--- config.mk ---
export PLATFORM = ihp-sg13g2
export DESIGN_NAME = filter_row_sched
export DESIGN_NICKNAME = d
export VERILOG_FILES = /design/src/rtl/filter_row_sched_pkg.sv /design/src/rtl/filter_row_cnt.sv /design/src/rtl/filter_row_sched.sv
export SDC_FILE = /design/constraint.sdc
export NUM_CORES = 1
export LEC_CHECK = 0
export BUFFER_PORTS_ARGS = -buffer_cell sg13g2_buf_2
export CAP_MARGIN = 5
export CORE_MARGIN = 20
export CORE_UTILIZATION = 59
export CTS_CLUSTER_SIZE = 8
export DETAILED_ROUTE_END_ITERATION = 7
export GPL_ROUTABILITY_DRIVEN = 0
export PLACE_DENSITY = 0.92
export RECOVER_POWER = 100
export SYNTH_ARGS = -nofsm -noshare
export SYNTH_HDL_FRONTEND = slang
export SYNTH_SLANG_ARGS = --single-unit
--- constraint.sdc ---
create_clock -name clk -period 3.3 [get_ports clk]
set_clock_uncertainty 0.2 [all_clocks]
set_input_delay 0.33 -clock clk [delete_from_list [all_inputs] [get_ports clk]]
set_output_delay 0.33 -clock clk [all_outputs]
set_load 0.1 [all_outputs]
--- src/rtl/filter_row_sched_pkg.sv ---
// Shared types and constants for the filter row scheduler.
// Optional per-row type input: FILTER_ROW_SCHED_TYPE_CFG_EN.
package filter_row_sched_pkg;

  localparam int SIZE_W_WD = 13;
  localparam int SIZE_H_WD = 13;
  localparam int TYPE_WD   = 3;

  localparam logic [TYPE_WD-1:0] FLT_NONE  = TYPE_WD'(0);
  localparam logic [TYPE_WD-1:0] FLT_SUB   = TYPE_WD'(1);
  localparam logic [TYPE_WD-1:0] FLT_UP    = TYPE_WD'(2);
  localparam logic [TYPE_WD-1:0] FLT_AVG   = TYPE_WD'(3);
  localparam logic [TYPE_WD-1:0] FLT_PAETH = TYPE_WD'(4);

  typedef enum logic [2:0] {
    ST_IDLE,
    ST_HEAD,
    ST_ROW,
    ST_GAP,
    ST_FIN
  } state_e;

  // Row 0 has no previous row, so any type that needs one falls back to Sub.
  function automatic logic [TYPE_WD-1:0] flt_type_fix(
    input logic [TYPE_WD-1:0] code,
    input logic               row0
  );
    logic [TYPE_WD-1:0] t;
    t = code;
    if (code > FLT_PAETH)
      t = FLT_NONE;
    else if (row0 && code != FLT_NONE)
      t = FLT_SUB;
    return t;
  endfunction

endpackage

--- src/rtl/filter_row_cnt.sv ---
// Column/row counter pair with last-pixel and last-row flags.
// Limits are stored as cfg-1 so a full-width width never wraps early.
module filter_row_cnt
  import filter_row_sched_pkg::*;
(
  input  logic                 clk,
  input  logic                 rst,
  input  logic                 load,
  input  logic [SIZE_W_WD-1:0] cfg_w,
  input  logic [SIZE_H_WD-1:0] cfg_h,
  input  logic                 inc_w,
  input  logic                 inc_h,
  output logic [SIZE_W_WD-1:0] cnt_w,
  output logic [SIZE_H_WD-1:0] cnt_h,
  output logic                 last_w,
  output logic                 last_h
);

  logic [SIZE_W_WD-1:0] lim_w;
  logic [SIZE_H_WD-1:0] lim_h;

  always_ff @(posedge clk or posedge rst) begin
    if (rst) begin
      lim_w <= '0;
      lim_h <= '0;
      cnt_w <= '0;
      cnt_h <= '0;
    end else if (load) begin
      lim_w <= cfg_w - 1'b1;
      lim_h <= cfg_h - 1'b1;
      cnt_w <= '0;
      cnt_h <= '0;
    end else begin
      if (inc_w)
        cnt_w <= last_w ? '0 : cnt_w + 1'b1;
      if (inc_h)
        cnt_h <= cnt_h + 1'b1;
    end
  end

  assign last_w = (cnt_w == lim_w);
  assign last_h = (cnt_h == lim_h);

endmodule

--- src/rtl/filter_row_sched.sv ---
// Row sequencer: frame start, per-row type slot, pixel pacing, drain gap.
// Define FILTER_ROW_SCHED_TYPE_CFG_EN to add the cfg_type_i input.
module filter_row_sched
  import filter_row_sched_pkg::*;
#(
  parameter int GAP_CYC = 2
) (
  input  logic                 clk,
  input  logic                 rst,
  input  logic [SIZE_W_WD-1:0] cfg_w_i,
  input  logic [SIZE_H_WD-1:0] cfg_h_i,
`ifdef FILTER_ROW_SCHED_TYPE_CFG_EN
  input  logic [TYPE_WD-1:0]   cfg_type_i,
`endif
  input  logic                 start_i,
  output logic                 busy_o,
  output logic                 done_o,
  input  logic                 src_val_i,
  output logic                 src_rdy_o,
  output logic                 flt_start_o,
  output logic                 flt_val_o,
  output logic                 row_head_o,
  output logic [TYPE_WD-1:0]   row_type_o,
  output logic [SIZE_W_WD-1:0] cnt_w_o,
  output logic [SIZE_H_WD-1:0] cnt_h_o,
  output logic                 bank_o
);

  localparam int GAP_WD = (GAP_CYC > 1) ? $clog2(GAP_CYC) : 1;
  localparam logic [GAP_WD-1:0] GAP_LAST = GAP_WD'(GAP_CYC - 1);

  state_e             state;
  state_e             state_nxt;
  logic [GAP_WD-1:0]  gap_cnt;
  logic               load;
  logic               zero_cfg;
  logic               xfer;
  logic               gap_last;
  logic               inc_h;
  logic               last_w;
  logic               last_h;
  logic [TYPE_WD-1:0] row_type;

  assign load     = (state == ST_IDLE) && start_i;
  assign zero_cfg = (cfg_w_i == '0) || (cfg_h_i == '0);
  assign xfer     = (state == ST_ROW) && src_val_i;
  assign gap_last = (gap_cnt == GAP_LAST);
  assign inc_h    = (state == ST_GAP) && gap_last;

  filter_row_cnt u_cnt (
    .clk    (clk),
    .rst    (rst),
    .load   (load),
    .cfg_w  (cfg_w_i),
    .cfg_h  (cfg_h_i),
    .inc_w  (xfer),
    .inc_h  (inc_h),
    .cnt_w  (cnt_w_o),
    .cnt_h  (cnt_h_o),
    .last_w (last_w),
    .last_h (last_h)
  );

  always_ff @(posedge clk or posedge rst) begin
    if (rst) begin
      state   <= ST_IDLE;
      gap_cnt <= '0;
    end else begin
      state <= state_nxt;
      if (state == ST_GAP && !gap_last)
        gap_cnt <= gap_cnt + 1'b1;
      else
        gap_cnt <= '0;
    end
  end

  always_comb begin
    state_nxt   = state;
    busy_o      = 1'b0;
    done_o      = 1'b0;
    src_rdy_o   = 1'b0;
    flt_start_o = 1'b0;
    row_head_o  = 1'b0;
    unique case (state)
      ST_IDLE: begin
        if (start_i) begin
          flt_start_o = 1'b1;
          state_nxt   = zero_cfg ? ST_FIN : ST_HEAD;
        end
      end
      ST_HEAD: begin
        busy_o     = 1'b1;
        row_head_o = 1'b1;
        state_nxt  = ST_ROW;
      end
      ST_ROW: begin
        busy_o    = 1'b1;
        src_rdy_o = 1'b1;
        if (src_val_i && last_w)
          state_nxt = last_h ? ST_FIN : ST_GAP;
      end
      ST_GAP: begin
        busy_o = 1'b1;
        if (gap_last)
          state_nxt = ST_HEAD;
      end
      ST_FIN: begin
        done_o    = 1'b1;
        state_nxt = ST_IDLE;
      end
      default: state_nxt = ST_IDLE;
    endcase
  end

`ifdef FILTER_ROW_SCHED_TYPE_CFG_EN
  assign row_type = flt_type_fix(cfg_type_i, cnt_h_o == '0);
`else
  assign row_type = (cnt_h_o == '0) ? FLT_SUB : FLT_UP;
`endif

  assign row_type_o = row_head_o ? row_type : '0;
  assign flt_val_o  = xfer;
  assign bank_o     = cnt_h_o[0];

endmodule
### Word-level counts from Yosys, hierarchy flattened

Index checks and enable logic that the tools add are counted.

| operators by class | value |
|---|---|
| order comparisons | 0 |
| bitwise logic cells | 0 |
| shifts and indexed selects | 0 |
| reductions and logical operators | 15 |
| div/mod/pow operators | 0 |
| add/subtract/negate cells | 5 |
| multiplexer cells | 20 |
| $mul | 0 |
| eq/ne operators | 9 |

Operator list:

| cell | count |
|---|---|
| 2-to-1 mux 13 bit | 5 |
| zero test 13 bit | 3 |
| adder 13 x 1 -> 13 bit (second input constant) | 2 |
| equality test 13 bit | 2 |
| subtractor 13 x 1 -> 13 bit (second input constant) | 2 |
| 2-to-1 mux 3 bit | 5 |
| one-hot mux 3 bit (4 select lines) | 1 |
| 2-to-1 mux 1 bit | 7 |
| equality test 3 x 2 -> 1 bit (second input constant) | 2 |
| logical AND 1 bit | 5 |
| 2-to-1 mux 2 bit | 2 |
| inequality test 2 bit (second input constant) | 2 |
| nonzero test 2 bit | 2 |
| equality test 3 x 1 -> 1 bit (second input constant) | 1 |
| equality test 3 bit (second input constant) | 1 |
| zero test 3 bit | 1 |
| AND reduction 3 bit | 1 |
| OR reduction 3 bit | 1 |
| inequality test 2 x 1 -> 1 bit (second input constant) | 1 |
| adder 1 bit (second input constant) | 1 |
| zero test 1 bit | 1 |
| logical OR 1 bit | 1 |

| word-level totals | value |
|---|---|
| memories kept | 0 |
| bits in writable memories | 0 |
| register bits after elaboration | 56 |
| logic and storage cells | 55 |
| input port bits | 30 |
| latch bits | 0 |
| ROM bits | 0 |
| output and inout bits | 36 |

### Logic depth before layout (Yosys ltp)

| depth | value |
|---|---|
| depth in word-level cells | 5 |
| mapped depth | 7 |

### By module

A second synthesis with hierarchy kept.

| unflattened totals | value |
|---|---|
| cell total of the unflattened synthesis | 392 |
| area, all modules | 6,252.0 um2 |

By module, submodules not included:

| module | cells each | area an instance (um2) | times used |
|---|---|---|---|
| filter_row_cnt | 337 | 5,517.2 | 1 |
| filter_row_sched | 55 | 734.8 | 1 |

### Worst setup path after synthesis

Ideal clock, no wire load.

| path | value |
|---|---|
| path type | reg-to-output |
| start point | reg u_cnt.cnt_h[5] |
| end point | out row_type_o[0] |
| path slack | 0.704 ns |
| cell stages (with the launch flop) | 4 |
| path buffers | 0 |
| required time | 2.770 ns |
| arrival | 2.066 ns |
| cell sequence | dfrbpq_1 nor4_1 nand4_1 nor4_1 |

| between the ends | value |
|---|---|
| word-level cells in the longest chain between the ends | 3 |

Ends and longest elaborated chain:

| what | RTL line | RTL |
|---|---|---|
| from (decl) | filter_row_cnt.sv:14 | `output logic [SIZE_H_WD-1:0] cnt_h,` |
| from (signal assigned) | filter_row_cnt.sv:37 | `cnt_h <= cnt_h + 1'b1;` |
| zero test 13 bit | filter_row_sched.sv:118 | `assign row_type = (cnt_h_o == '0) ? FLT_SUB : FLT_UP;` |
| 2-to-1 mux 2 bit | filter_row_sched.sv:118 |  |
| 2-to-1 mux 2 bit | filter_row_sched.sv:121 | `assign row_type_o = row_head_o ? row_type : '0;` |
| to (decl) | filter_row_sched.sv:23 | `output logic [TYPE_WD-1:0] row_type_o,` |

Every way passes these cells.

### Worst setup path in the final report

| path | value |
|---|---|
| start point | reg state[1] |
| end point | out flt_val_o |

| between the ends | value |
|---|---|
| word-level cells in the longest chain between the ends | 2 |

Ends and longest elaborated chain:

| what | RTL line | RTL |
|---|---|---|
| from (decl) | filter_row_sched.sv:32 | `state_e state;` |
| from (signal assigned) | filter_row_sched.sv:69 | `state <= state_nxt;` |
| equality test 3 x 2 -> 1 bit | filter_row_sched.sv:46 | `assign xfer = (state == ST_ROW) && src_val_i;` |
| logical AND 1 bit | filter_row_sched.sv:46 |  |
| to (decl) | filter_row_sched.sv:21 | `output logic flt_val_o,` |

Every way passes these cells.

==> metrics.md <==
| Metric | Value |
|---|---|
| Status | complete, no violations |
| FF/Latch Area | 2740 um2 |
| RR Startpoint | state[1]$_DFFE_PP0P_ |
| Antenna violations before repair | 0 |
| Min cycle time layout | 2.07 ns |
| Worst Tran Pin Value | 0.777 ns |
| Maxcap violations | 0 |
| Clk buf depth | 2 |
| CP Launch Type | register |
| FP Rows | 25 |
| Cells on worst reg2reg path | 5 |
| Area growth from synthesis to layout | 11.9% |
| Cells resized by post-CTS repair | 0 |
| Post-synth top flop | dfrbpq_1 |
| Req. time, crit path | 2.77 ns |
| Register area share after synthesis | 0.479 |
| Core area | 9250 um2 |
| Total Wirelength | 11400 um |
| Slew Limit Fails | 0 |
| Fin. Hold Viols | 0 |
| Vias in the first global route | 2754 |
| CTS Hold Bufs | 0 |
| Synth warn | 1 |
| Global-route wire length before repair | 17900 um |
| Antenna Violating Nets Remaining | 0 |
| Post-route setup TNS | 0 ns |
| Sw Share | 0.349 |
| Setup CP Type | register to output port |
| CTS Buf Count | 9 |
| Syn avg cell area | 16.5 um2 |
| Hold Path End | gap_cnt$_DFF_PP0_ |
| Gate Count Post-Synth | 347 |
| CTS tree | done |
| Post-CTS setup buffer count | 0 |
| Die width | 139 um |
| Die Ht | 139 um |
| Multi-input logic area | 2790 um2 |
| Starting Density | 0.619 |
| WL per Instance | 26.6 um |
| Clock-pin slew of the registers on the worst-case setup and hold paths | 0.05 ns |
| Largest net degree at the start of global routing | 9 |
| Sw Pwr | 0.809 mW |
| Via count | 2770 |
| Drt first pass iters | 4 |
| GR Util All Layers | 0.0819 |
| Clock root buffer | buf_4 |
| Yosys reg bits | 56 |
| RSZ-0062 raised after global routing | no |
| Reg2reg setup slack | 1.34 ns |
| Layout Nets | 460 |
| Fill cell count | 456 |
| Hold Path Class | register to register |
| IO Port Bufs | 64 |
| R2R Path End | u_cnt.cnt_h[12]$_DFFE_PP0P_ |
| Full die area | 19200 um2 |
| Seq pwr share | 0.568 |
| Tapcell Cnt | 0 |
| Critical path endpoint category | output port |
| H-tree level count | 3 |
| IR drop worst, VDD | 2.70 mV |
| # diodes | 0 |
| Syn Nets | 377 |
| CP max FO | 8 |
| Post-synthesis cell type count | 30 |
| Drt first-iter violations | 243 |
| Pwr/cell area | 362 nW/um2 |
| Setup-failing EPs final | 0 |
| Top-level I/O count | 66 |
| Hpwl dp | 9140 um |
| Worst Hold Launch | gap_cnt$_DFF_PP0_ |
| Grt ovf | 0 |
| Fin worst setup slack | 1.23 ns |
| Pre-CTS WS | 1.61 ns |
| Period utilisation layout | 0.628 |
| Slew Limit Headroom | 0.690 |
| Clock share of power | 0.101 |
| Max Fclk | 0.482 GHz |
| Hold Path Stages | 1 |
| LEAKAGE | 209 nW |
| Worst skew pair latency | 0.23 ns |
| Max-fanout violation count | 0 |
| Layout cell share with drive strength beyond 1 | 0.0935 |
| Critical path arrival | 1.54 ns |
| Vias per inst | 6.47 |
| Clock Sinks | 56 |
| Synthesized cell area | 5720 um2 |
| # DRC | 0 |
| Logic pwr share | 0.331 |
| Cell internal pwr | 1.51 mW |
## state kept, by name (all words and copies together), names as in the netlist
register,count
u_cnt.cnt_h,13
u_cnt.cnt_w,13
u_cnt.lim_h,13
u_cnt.lim_w,13
state,3
gap_cnt,1
## power by group through the flow
| stage | logic (mW) | registers, mW | clock network, mW |
|---|---|---|---|
| after detailed placement | 0.783 | 1.33 | 0 |
| final | 0.766 | 1.32 | 0.234 |
| after floorplan | 0.492 | 1.41 | 0 |
| after global routing | 0.830 | 1.33 | 0.262 |
| after CTS | 0.787 | 1.32 | 0.239 |
| after global placement | 0.754 | 1.32 | 0 |
## Yosys cell counts (all sizes together) (8+ instances only)
master   n  share of area
nand3    8          0.013
nor4    17          0.038
nand4   10          0.019
o21ai   39          0.062
nor2    30          0.038
xor2    33          0.084
buf     11          0.014
inv     14          0.013
nand2   40          0.051
xnor2   31          0.079
dfrbpq  56           0.48
nor3    11          0.017
## routing by layer
layer,wire length [um],global-route usage
Metal5,26,0
Metal4,577,0
Metal3,4970,0.124
Metal2,5820,0.215
## logic make-up after synthesis
group / after synthesis / share of synthesized area
flip-flops: 56 / 0.479
buffers and inverters: 25 / 0.0276
other: 1 / 0.00127
multiplexers: 2 / 0.00634
AND/OR/NAND/NOR: 147 / 0.236
XOR/XNOR: 64 / 0.162
AO/OA/AOI/OAI: 52 / 0.0871
## per-stage QoR
stage / power (mW) / utilization / instance area, um2 / hold WS (ns) / cells
floorplan: 1.91 / - / 5720 / 0.0454 / 347
global placement: 2.08 / 0.687 / 6360 / 0.0606 / 419
detailed placement: 2.11 / 0.687 / 6360 / 0.0590 / 419
CTS: 2.34 / 0.702 / 6490 / 0.0706 / 428
global route: 2.42 / 0.692 / 6410 / 0.0572 / 428
finish: 2.32 / 0.692 / 6410 / 0.0794 / 428
## cell usage in the layout, fill, tap and decap left out
master / n
xnor2_1: 31
tielo: 1
nor2_1: 30
a21oi_1: 6
nand2b_1: 4
nor2b_1: 6
o21ai_1: 39
a22oi_1: 3
buf_2: 29
and2_1: 5
or2_1: 4
nor4_1: 15
nor3_1: 11
xor2_1: 33
buf_1: 54
mux2_1: 2
or3_1: 1
and3_1: 3
nand2_1: 40
dfrbpq_1: 56
buf_4: 9
and4_1: 4
a221oi_1: 1
nand3_1: 8
a21o_1: 3
nor4_2: 2
or4_1: 4
nand4_1: 10
inv_1: 14
## cell type report
type	count	area share
Multi-Input combinational cell	265	0.436
Sequential cell	56	0.428
Timing Repair Buffer	83	0.102
Clock buffer	9	0.0204
Inverter	14	0.0119
Tie cell	1	0.00113
## worst max path at each step
| stage | end | slack [ns] | startpoint | depth (start not counted) |
|---|---|---|---|---|
| floorplan | row_type_o[0] | 0.70 | u_cnt.cnt_h[5]$_DFFE_PP0P_ | 3 |
| global route | flt_val_o | 1.10 | state[1]$_DFFE_PP0P_ | 5 |
| finish | flt_val_o | 1.23 | state[1]$_DFFE_PP0P_ | 5 |
| global placement | row_type_o[0] | 1.70 | u_cnt.cnt_h[5]$_DFFE_PP0P_ | 4 |
| CTS | row_type_o[0] | 1.34 | u_cnt.cnt_h[5]$_DFFE_PP0P_ | 4 |
| detailed placement | row_type_o[0] | 1.61 | u_cnt.cnt_h[5]$_DFFE_PP0P_ | 4 |
## worst max-delay path, stage by stage, from the launching register on
cell and delay, ns:
dfrbpq_1 0.29, nand2b_1 0.18, nor2_1 0.17, nand2_1 0.17, inv_1 0.12, buf_1 0.37
No activity file was read; power rests on OpenSTA's default activity.
